## config.mk

```make
export PLATFORM = ihp-sg13g2
export DESIGN_NAME = gsd_accumulate_ctrl
export DESIGN_NICKNAME = d
export VERILOG_FILES = /design/src/rtl/gsd_accumulate_ctrl.sv
export SDC_FILE = /design/constraint.sdc
export NUM_CORES = 1
export LEC_CHECK = 0
export ABC_AREA = 1
export BUFFER_PORTS_ARGS = -buffer_cell sg13g2_buf_2
export CORE_AREA = 20 20 142 176
export DETAILED_ROUTE_END_ITERATION = 12
export DIE_AREA = 0 0 162 196
export GPL_TIMING_DRIVEN = 1
export PLACE_DENSITY = 0.75
export REMOVE_ABC_BUFFERS = 1
export SETUP_SLACK_MARGIN = 0.05
export SLEW_MARGIN = 20
export SYNTH_ARGS = -nofsm -noshare
export SYNTH_HDL_FRONTEND = slang
export SYNTH_HIERARCHICAL = 1
export SYNTH_SLANG_ARGS = --single-unit
```

## constraint.sdc

```tcl
create_clock -name clk -period 1.16 [get_ports clk]
set_input_delay 0.174 -clock clk [delete_from_list [all_inputs] [get_ports clk]]
set_output_delay 0.174 -clock clk [all_outputs]
set_load 0.005 [all_outputs]
```

## src/rtl/gsd_accumulate_ctrl.sv

```systemverilog
// Streaming accumulator holding the running sum in GSD redundant form.
// Carry-free add per beat, serial GSD-to-binary conversion on packet end.

module gsd_b2g #(
    parameter int LEN = 16
) (
    input  logic [LEN-1:0]      bin,
    output logic [LEN-1:0][1:0] gsd
);
    always_comb begin
        for (int i = 0; i < LEN; i++)
            gsd[i] = bin[i] ? 2'b01 : 2'b00;
        // The sign bit carries weight -2^(LEN-1).
        if (bin[LEN-1])
            gsd[LEN-1] = 2'b10;
    end
endmodule

module gsd_cfa #(
    parameter int LEN = 16
) (
    input  logic [LEN-1:0][1:0] a,
    input  logic [LEN-1:0][1:0] b,
    output logic [LEN-1:0][1:0] s
);
    function automatic int dv(input logic [1:0] d);
        case (d)
            2'b01:   return 1;
            2'b10:   return -1;
            default: return 0;
        endcase
    endfunction

    function automatic logic [1:0] enc(input int v);
        if (v > 0)
            return 2'b01;
        else if (v < 0)
            return 2'b10;
        else
            return 2'b00;
    endfunction

    int   av, bv, pv, t, w, tp;
    logic ng;

    // ng tells whether the lower position may emit a negative transfer,
    // which selects the transfer/interim pair that keeps each sum digit
    // inside {-1,0,1}.
    always_comb begin
        av = 0;
        bv = 0;
        pv = 0;
        t  = 0;
        w  = 0;
        tp = 0;
        ng = 1'b0;
        s  = '0;
        for (int i = 0; i < LEN; i++) begin
            av = dv(a[i]);
            bv = dv(b[i]);
            pv = av + bv;
            case (pv)
                2: begin
                    t = 1;
                    w = 0;
                end
                -2: begin
                    t = -1;
                    w = 0;
                end
                1: begin
                    t = ng ? 0 : 1;
                    w = ng ? 1 : -1;
                end
                -1: begin
                    t = ng ? -1 : 0;
                    w = ng ? 1 : -1;
                end
                default: begin
                    t = 0;
                    w = 0;
                end
            endcase
            s[i] = enc(w + tp);
            tp   = t;
            ng   = (av < 0) || (bv < 0);
        end
    end
endmodule

module gsd_accumulate_ctrl #(
    parameter int LEN   = 16,
    parameter int CHUNK = 4,
    parameter int CNT_W = 8
) (
    input  logic             clk,
    input  logic             rst_n,
    input  logic             in_valid,
    output logic             in_ready,
    input  logic [LEN-1:0]   in_data,
    input  logic             in_last,
    output logic             out_valid,
    input  logic             out_ready,
    output logic [LEN-1:0]   out_data,
    output logic [CNT_W-1:0] out_count,
    output logic             busy
);
    localparam int NCH = LEN / CHUNK;
    localparam int IW  = (NCH > 1) ? $clog2(NCH) : 1;

    typedef enum logic [1:0] {
        ACC,
        CONV,
        OUT
    } st_t;

    st_t                  st;
    logic [LEN-1:0][1:0]  acc;
    logic [CNT_W-1:0]     cnt;
    logic [LEN-1:0]       res;
    logic                 brw;
    logic [IW-1:0]        idx;
    logic                 in_ready_q;
    logic                 out_valid_q;
    logic                 busy_q;

    logic [LEN-1:0][1:0]   opg;
    logic [LEN-1:0][1:0]   sum;
    logic [CHUNK-1:0][1:0] cdig;
    logic [CHUNK-1:0]      cbits;
    logic                  cbrw;
    logic                  p, n, b;
    int                    base;

    gsd_b2g #(.LEN(LEN)) u_b2g (
        .bin (in_data),
        .gsd (opg)
    );

    gsd_cfa #(.LEN(LEN)) u_cfa (
        .a (acc),
        .b (opg),
        .s (sum)
    );

    // Ripple-borrow conversion of one chunk: bit = parity, borrow when
    // digit minus incoming borrow goes negative.
    always_comb begin
        base  = int'(idx) * CHUNK;
        cdig  = acc[base +: CHUNK];
        cbits = '0;
        p     = 1'b0;
        n     = 1'b0;
        b     = brw;
        for (int i = 0; i < CHUNK; i++) begin
            p        = (cdig[i] == 2'b01);
            n        = (cdig[i] == 2'b10);
            cbits[i] = p ^ n ^ b;
            b        = !p && (n || b);
        end
        cbrw = b;
    end

    always_ff @(posedge clk or negedge rst_n) begin
        if (!rst_n) begin
            st          <= ACC;
            acc         <= '0;
            cnt         <= '0;
            res         <= '0;
            brw         <= 1'b0;
            idx         <= '0;
            in_ready_q  <= 1'b1;
            out_valid_q <= 1'b0;
            busy_q      <= 1'b0;
        end else begin
            unique case (st)
                ACC: begin
                    if (in_valid && in_ready_q) begin
                        acc <= sum;
                        cnt <= (&cnt) ? cnt : cnt + 1'b1;
                        if (in_last) begin
                            st         <= CONV;
                            idx        <= '0;
                            brw        <= 1'b0;
                            in_ready_q <= 1'b0;
                            busy_q     <= 1'b1;
                        end
                    end
                end
                CONV: begin
                    res[base +: CHUNK] <= cbits;
                    brw                <= cbrw;
                    if (idx == IW'(NCH - 1)) begin
                        st          <= OUT;
                        idx         <= '0;
                        out_valid_q <= 1'b1;
                    end else begin
                        idx <= idx + 1'b1;
                    end
                end
                OUT: begin
                    if (out_ready) begin
                        acc         <= '0;
                        cnt         <= '0;
                        st          <= ACC;
                        out_valid_q <= 1'b0;
                        busy_q      <= 1'b0;
                        in_ready_q  <= 1'b1;
                    end
                end
                default: begin
                    st <= ACC;
                end
            endcase
        end
    end

    assign in_ready  = in_ready_q;
    assign out_valid = out_valid_q;
    assign busy      = busy_q;
    assign out_data  = res;
    assign out_count = cnt;
endmodule

```

After elaboration in Yosys (flattened, before gate mapping). Index checks and enable logic that the tools add are counted.

Register bits: 64. Input port bits: 21. Logic and storage cells: 512.

Add/sub/neg operators: 34. Magnitude comparators: 62. Eq/ne operators: 142. Shift operators: 4. Multiplexer cells: 182. Bitwise operators: 8. Reductions and logical operators: 56.

Operator list (number): case mux 32 bit (2 select lines) (34); case mux 32 bit (4 select lines) (14); two-way mux 32 bit (47); < comparator 32 x 1 -> 1 bit (second input constant) (46); adder 32 bit (31); equality test 32 bit (second input constant) (31); equality test 32 x 1 -> 1 bit (second input constant) (16); > comparator 32 x 1 -> 1 bit (second input constant) (16); equality test 32 x 2 -> 1 bit (second input constant) (15); two-way mux 2 bit (40); equality test 2 bit (second input constant) (23); equality test 2 x 1 -> 1 bit (second input constant) (22); two-way mux 1 bit (36); OR reduction 2 bit (17); negation 4 -> 33 bit (1); variable shift 4 x 33 -> 16 bit (first input constant) (1); indexed part select 4 x 33 -> 16 bit (1); indexed part select 16 x 5 -> 4 bit (2); equality test 1 x 2 -> 1 bit (second input constant) (15); two-way mux 8 bit (3); logical OR 1 bit (19); bitwise mux 16 bit (1); case mux 8 bit (2 select lines) (1); equality test 1 bit (second input constant) (15); 14 further kinds (41).

Logic depth before layout (Yosys ltp). Gate-level depths: netlist (run 1).

Depth in word-level cells: 13. Mapped depth: 13. Gate-level depth less buffers: 12.

Hierarchy. The synthesis (run 1) kept the hierarchy.

By module, submodules not included: gsd_accumulate_ctrl (times used 1, cells each 373, area an instance 5631.9 sq um, seq. area each 3135.3 sq um); gsd_cfa (times used 1, cells each 355, area an instance 3253.2 sq um, seq. area each 0.0 sq um); gsd_b2g (times used 1, cells each 33, area an instance 239.5 sq um, seq. area each 0.0 sq um).

Worst setup path after synthesis (run 1). No wires, ideal clock.

Path type: reg2reg. From: register idx[1]. To: register res[15], in the netlist out_data[15]. Library setup time: 0.132 ns. Arrival: 1.013 ns. Setup slack: 0.015 ns. Cell stages (with the launch flop): 14. Cells stage by stage: dfrbpq_1 buf_16 nor2_2 nand2_1 nand2_1 inv_1 nand2_1 nand2_2 nand2_1 nand3_1 nand3_1 nand3_1 nand2_2 a21oi_1.

Word-level cells in the longest chain between the ends: 11. Elaborated cells between the ends (all ways): 31. Classes of those cells: add/sub (1); eq/ne (8); shift (4); mux (1); bitwise (8); reduce/logical (9).

Ends and longest elaborated chain: start: declaration (RTL line 122) `logic [IW-1:0] idx;`; start signal: assignment (RTL line 198) `idx <= idx + 1'b1;`; indexed part select 16 x 5 -> 4 bit (RTL line 150) `cdig = acc[base +: CHUNK];`; equality test 2 x 1 -> 1 bit or equality test 2 bit (tied branches) (RTL line 156, 157); logical NOT 1 bit or logical OR 1 bit (tied branches) (RTL line 159) `b = !p && (n || b);`; logical AND 1 bit (RTL line 159); logical OR 1 bit (RTL line 159); logical AND 1 bit (RTL line 159); logical OR 1 bit (RTL line 159); logical AND 1 bit (RTL line 159); bitwise XOR 1 bit (RTL line 158) `cbits[i] = p ^ n ^ b;`; indexed part select 4 x 33 -> 16 bit (RTL line 191) `res[base +: CHUNK] <= cbits;`; bitwise mux 16 bit * (RTL line 191); end signal: indexed assignment (RTL line 191); end: declaration (RTL line 120) `logic [LEN-1:0] res;`.

Every way passes the cells marked *; elsewhere a longest branch is shown, timed or not. A chain may end at the register's enable or synchronous reset.

Final worst setup path (run 1).
From: register idx[0]. To: register res[10], in the netlist out_data[10].

The elaborated chain is that of the path after synthesis.

==> results_dict.tcl, run 1 <==
set metrics [dict create \
    grt_pass1_wl_um 25900 \
    yosysWarnings 5 \
    clk_pin_slew_worst_paths_ps 30 \
    seq_area_frac_synth_pct 34.4 \
    clock_path_buffers 2 \
    worst_pin_slew_ps 229 \
    grt_max_degree 17 \
    num_vias 4735 \
    min_period_over_period_pct 103 \
    path_cells "buf_2 -> nand3_1 -> nand2_1 -> nor2_1 -> nand2_2 -> nand2_1 -> nand3_1 -> nand2_1 -> xnor2_1 -> a21oi_1" \
    top_usage_layer "Metal2" \
    grt_overflow 0 \
    cts_tree "built" \
    die_h_um 196 \
    worstSetupEndpoint "out_data[10]$_DFFE_PN0P_" \
    first_global_vias 4526 \
    leakage_uw 0.511 \
    finalNetCount 923 \
    clock_sinks 64 \
    avgViaCountPerCell 5.26 \
    peakVddDrop_mv 10.4 \
    cts_buffers 17 \
    gp_congestion 0.495 \
    grt_use_metal4_pct 0 \
    final-hold-violation-count 0 \
    cap_violations 0 \
    synth_area_um2 9120 \
    setup_viol 12 \
    metal3WireLength_um 6370 \
    diodes 0 \
    n_tap_cell 0 \
    clkLatencyLatePin_ps 300 \
    area_delta_synth_final_pct 23.3 \
    post-route-cell-area_um2 11300 \
    worst_slack_ps -40.1 \
    report.final.slew_viol_count 0 \
    drc 0 \
    start_util_pct 49.7 \
    dr.pass1.iters 4 \
    reg2reg_slack_ps -40 \
    drive_gt1_share_pct 27.8 \
    io_pins 48 \
    portBuffers 47 \
    crit_path_end_kind "flop" \
    dp_slack_ps -83.1 \
    grt_use_total_pct 6.89 \
    reg2reg_depth 10 \
    cp_max_fo 7 \
    cts-root-buf "buf_8" \
    synth.avg_cell_area_um2 12.0 \
    start_kind "flop" \
    routed_wl_um 16400 \
    cp-startpoint "idx[0]$_DFFE_PN0P_" \
    failed_checks "fanout limit, setup timing" \
    yosys.cell_types.count 29 \
    post_drt_wl_per_cell_um 18.2 \
    rsz0062_at_grt "yes" \
    worstPathArrival_ps 1370 \
    wl_metal4_um 451 \
    die_width_um 162 \
    status "finished with violations" \
    r2r-end "out_data[10]$_DFFE_PN0P_" \
    synth_seq_cells 64 \
    required_ps 1330 \
    antenna_found_initial 0 \
    htreeDepth 4 \
    relSlewSlack_pct 90.9 \
    syn_inst 761 \
    final_cell_mix "nand2_1 (113), inv_1 (96), buf_1 (75)" \
    timing.rr.start "idx[0]$_DFFE_PN0P_" \
    dp_hpwl_um 12600 \
    path_delay_family "simple AND/OR/NAND/NOR gates" \
    die_area_um2 31800 \
    path_depth 10 \
    use_metal3_pct 10.0 \
    min_path_type "input port to flop" \
    dr.first_iter.drc_count 181 \
    fanout_violations 1 \
    slowest_stage "dfrbpq_2" \
    layout_commonest_cell "nand2_1" \
    p_per_area_nw_per_um2 551 \
    clock_skew_ps 16.4 \
    wl_metal2_um 9600 \
    crit_top_cell "nand2_1" \
    placed_area_um2 9770 \
    crit_buf_inv 1 \
    fp.coreArea_um2 18400 \
    max_freq_mhz 833 \
    metal2_usage_pct 18.5 \
    max_stage_delay_ps 220 \
    layout_min_cycle_time_ps 1200 \
    rows 40 \
    hold_buffers 0 \
    crit_type "flop to flop" \
    drtAntennaViolNets 0 \
]
## worst register-to-register path: stages, from the launching register on
cell and delay, ps:
dfrbpq_2 220, buf_2 100, nand3_1 50, nand2_1 80, nor2_1 80, nand2_2 70
nand2_1 50, nand3_1 110, nand2_1 70, xnor2_1 150, a21oi_1 90
## cells by family (layout without fill, tap and decap cells)
group | Yosys count | count (layout) | share of synthesized area [%]
buffers and inverters | 151 | 275 | 10.6
and+or+nand+nor | 363 | 363 | 33.3
AOI/OAI and AO/OA | 122 | 122 | 12.2
xor gates and xnor gates | 59 | 59 | 9.39
other | 2 | 17 | 0.159
DFF | 64 | 64 | 34.4
## stage by stage
stage	utilization (%)	std cells	total power [µW]	hold WS, ps	setup TNS [ps]
floorplan	-	736	3230	256	-6360
global placement	53.2	840	3340	287	-624
detailed placement	53.2	840	3340	290	-1150
CTS	57.8	866	6160	54.1	-0.300
global route	61.3	900	6370	68.8	-1780
finish	61.3	900	6200	66.0	-424
## worst min-delay path by stage
| stage | from | to | slack (ps) | depth (start not counted) |
|---|---|---|---|---|
| finish | out_ready | st[1]$_DFFE_PN0P_ | 70 | 2 |
| global route | out_ready | st[1]$_DFFE_PN0P_ | 70 | 2 |
| CTS | out_ready | st[1]$_DFFE_PN0P_ | 50 | 2 |
| detailed placement | out_count[7]$_DFFE_PN0P_ | out_count[7]$_DFFE_PN0P_ | 290 | 2 |
| global placement | out_count[7]$_DFFE_PN0P_ | out_count[7]$_DFFE_PN0P_ | 290 | 2 |
| floorplan | out_ready | st[1]$_DFFE_PN0P_ | 260 | 1 |
## timing repair
action / 4_1_cts / 5_1_grt
endpoints found under the setup margin: 38 / 56
setup buffers: 9 / 34
gates cloned: 0 / 0
resized for setup: 14 / 113
pin swaps: 11 / 70
## metal layers
metal   vias up  part of all wire, %
Metal2     2005                   58
Metal1     2646                    -
Metal4        0                  2.7
Metal5        -                    0
Metal3       84                   39
## Yosys cell counts, drive strengths merged
cell,instances,area [µm²]
a21o,1,12.7
a21oi,66,599
a22oi,1,10.8
and2,1,9.07
buf,40,347
dfrbpq,64,3140
inv,111,621
nand2,150,1140
nand2b,27,245
nand3,31,281
nand3b,2,25.4
nand4,1,10.9
nor2,91,711
nor2b,53,528
nor3,3,34.5
o21ai,54,490
or3,4,50.8
tielo,2,14.5
xnor2,36,523
xor2,23,334
## final cells by class
class | count | area (µm²)
repair buffers | 147 | 1240
flip-flops and latches | 64 | 3190
multi-input cells | 544 | 5320
fillers | 1019 | 7110
clock buffers | 17 | 749
inverters | 111 | 639
tie cells | 17 | 123
## power by group
part / switching (µW) / internal (µW)
logic: 279 / 231
clock network: 750 / 2060
registers: 0 / 2880
## flip-flops by register name, summed over array words and instances (netlist names)
register / count
in_ready: 1
out_data: 16
out_count: 8
brw: 1
acc: 32
st: 2
busy: 1
out_valid: 1
idx: 2
Power figures use the tool's default switching activity.
==> run 2, diff against run 1 <==
ABC_AREA = not set   (was 1)
CORE_AREA = 20 20 160 198   (was 20 20 142 176)
CTS_BUF_LIST = sg13g2_buf_8   (was not set)
DIE_AREA = 0 0 180 218   (was 0 0 162 196)
PLACE_DENSITY = 0.74   (was 0.75)
clock period = 1 ns   (was 1.16 ns; I/O delays follow)
==> run 2 against run 1 <==
Effect of this change:
- the flow still finishes with violations (fanout limit, setup timing)
- die area increased by 24%
- clock power is 30% lower
- fmax fell by 10%
- wire length grew 47%
- non-clock buffer count is 224 higher
- worst setup slack lost 300 ps
- largest power group is now combinational logic
- largest cell class unchanged
- total power grew to 2.8 times the previous value
- worst hold slack better by 38 ps
- global-route usage is 1.1 points higher
==> results_dict.tcl, run 2 <==
set metrics [dict create \
    status "finished with violations" \
    failed_checks "fanout limit, setup timing" \
    gp_congestion 0.517 \
    synthTopCellsByArea "dfrbpq_1 (26%), mux2_1 (5.1%), buf_8 (5.1%)" \
    min_period_over_period_pct 134 \
    leakage_uw 0.693 \
    routed_wl_um 24100 \
    ys.flop_type "dfrbpq_1" \
    worstHoldPathCells 2 \
    clock_skew_ps 4.93 \
    htreeDepth 4 \
    required_ps 1110 \
    clk_pin_slew_worst_paths_ps 30 \
    max_stage_delay_ps 250 \
    stdcell_count 1166 \
    cp_max_fo 7 \
    synth_area_um2 12100 \
    die_h_um 218 \
    start_util_pct 49.7 \
    grt_overflow 0 \
    p_per_area_nw_per_um2 1190 \
    final_cell_mix "buf_1 (218), buf_2 (117), nor2b_1 (55)" \
    cts-root-buf "buf_8" \
    die_area_um2 39200 \
    layout_min_cycle_time_ps 1340 \
    fanout_violations 1 \
    final-hold-violation-count 0 \
    crit_type "flop to flop" \
    cts_buffers 17 \
    drtAntennaViolNets 0 \
    crit_path_end_kind "flop" \
    dr.pass1.iters 5 \
    cts_tree "built" \
    path_cells "buf_8 -> mux4_1 -> or2_1 -> a221oi_1 -> nor4_2 -> xnor2_1 -> buf_2 -> mux2_1" \
    reg2reg_slack_ps -340 \
    dp_hpwl_um 17900 \
    synth_top_area_share_pct 26.0 \
    seq_area_frac_synth_pct 26.0 \
    path_delay_family "multiplexers" \
    hold_ws_ps 104 \
    dr.first_iter.drc_count 407 \
    num_vias 6830 \
    worstPathArrival_ps 1440 \
    rows 46 \
    drive_gt1_share_pct 20.9 \
    yosys.cell_types.count 36 \
    timing.rr.start "idx[1]$_DFFE_PN0P_" \
    die_width_um 180 \
    setup_viol 48 \
    fp.coreArea_um2 24300 \
    syn_inst 870 \
    antenna_found_initial 0 \
    portBuffers 47 \
    clock_path_buffers 2 \
    r2r-end "out_data[15]$_DFFE_PN0P_" \
    yosysWarnings 5 \
    min_from "out_ready" \
    synth.top_cells.by_count "dfrbpq_1 (64), nor2b_1 (64), nor2_1 (53)" \
    worst_pin_slew_ps 257 \
    synth.avg_cell_area_um2 13.9 \
    tns_ps -9260 \
    start_kind "flop" \
    top_register "acc" \
    slowest_stage "mux4_1" \
    cap_violations 0 \
    grt_max_degree 17 \
    dp_slack_ps -402 \
    first_global_vias 6433 \
    crit_buf_inv 2 \
    cp-startpoint "idx[1]$_DFFE_PN0P_" \
    layout_commonest_cell "buf_1" \
    grt_pass1_wl_um 38200 \
    worst_slack_ps -337 \
    io_pins 48 \
    drc 0 \
    holdPathEnd "out_count[7]$_DFFE_PN0P_" \
    max_freq_mhz 748 \
    rsz0062_at_grt "yes" \
    largest_reg_flops 32 \
    post-route-cell-area_um2 14800 \
    diodes 0 \
    peakVddDrop_mv 29.0 \
    finalNetCount 1189 \
    clkLatencyLatePin_ps 230 \
    dp.cells 1083 \
    yosys.area.top_type "dfrbpq_1" \
    post_drt_wl_per_cell_um 20.7 \
    grt_use_total_pct 8.01 \
    area_delta_synth_final_pct 22.6 \
    placed_area_um2 13500 \
    clock_sinks 64 \
    min_path_type "input port to flop" \
    n_tap_cell 0 \
    report.final.slew_viol_count 0 \
    reg2reg_depth 8 \
    synth_seq_cells 64 \
    relSlewSlack_pct 89.7 \
    avgViaCountPerCell 5.86 \
]
[run 2: cell types whose count changed in the layout (fill, tap and decap cells not counted), moves of 29 or more]
cell and change:
buf_1 +143, buf_2 +49, mux2_1 +34, inv_1 -55, nand2_2 -34, nand3b_1 +29
nand2_1 -66, nor2_2 -34, a21o_1 +39, a22oi_1 +48, buf_8 +46
[run 2: what timing repair did]
action	4_1_cts	5_1_grt
pin swaps	83	72
hold buffers	0	0
endpoints found under the setup margin	60	60
gates resized for setup	81	36
setup buffers	38	30
[run 2: routing by layer]
layer	GRT usage (%)	routed length, µm
Metal2	22.2	13800
Metal3	10.8	8900
Metal5	0	0
Metal4	0.482	1360
[run 2: logic make-up after synthesis]
family	synth area share (%)
AO/OA/AOI/OAI	14.5
XOR/XNOR	7.81
buffers and inverters	14.3
flip-flops	26.0
multiplexers	7.80
other	0.120
AND/OR/NAND/NOR	29.5
[run 2: worst max-delay path by stage]
stage | endpoint | depth (start not counted) | slack, ps
after floorplan | out_data[11]$_DFFE_PN0P_ | 6 | -490
after global placement | out_data[3]$_DFFE_PN0P_ | 7 | -290
after detailed placement | out_data[15]$_DFFE_PN0P_ | 7 | -400
after CTS | out_data[7]$_DFFE_PN0P_ | 8 | -340
after global routing | out_data[15]$_DFFE_PN0P_ | 8 | -430
final | out_data[15]$_DFFE_PN0P_ | 8 | -340
[run 2: cell type report]
cell class	count	area, µm²
Timing Repair Buffer	371	3490
Inverter	43	238
Clock buffer	17	401
Fill cell	1302	9480
Multi-Input combinational cell	654	7370
Tie cell	17	123
Sequential cell	64	3190
[run 2: per-stage QoR]
step                power (µW)  utilization, %
detailed placement       14200            55.5
floorplan                10600               -
finish                   17700            61.0
global route             18800            61.0
global placement         14000            55.5
CTS                      17000            59.3
[run 2: worst reg2reg max path: stages, from the launching register on]
cell,delay (ps)
dfrbpq_1,190
buf_8,90
mux4_1,250
or2_1,110
a221oi_1,160
nor4_2,100
xnor2_1,100
buf_2,100
mux2_1,120
[run 2: report_power, final]
part           internal, µW  switching [µW]
logic                  5550            4810
registers              4850             496
clock network          1230             725
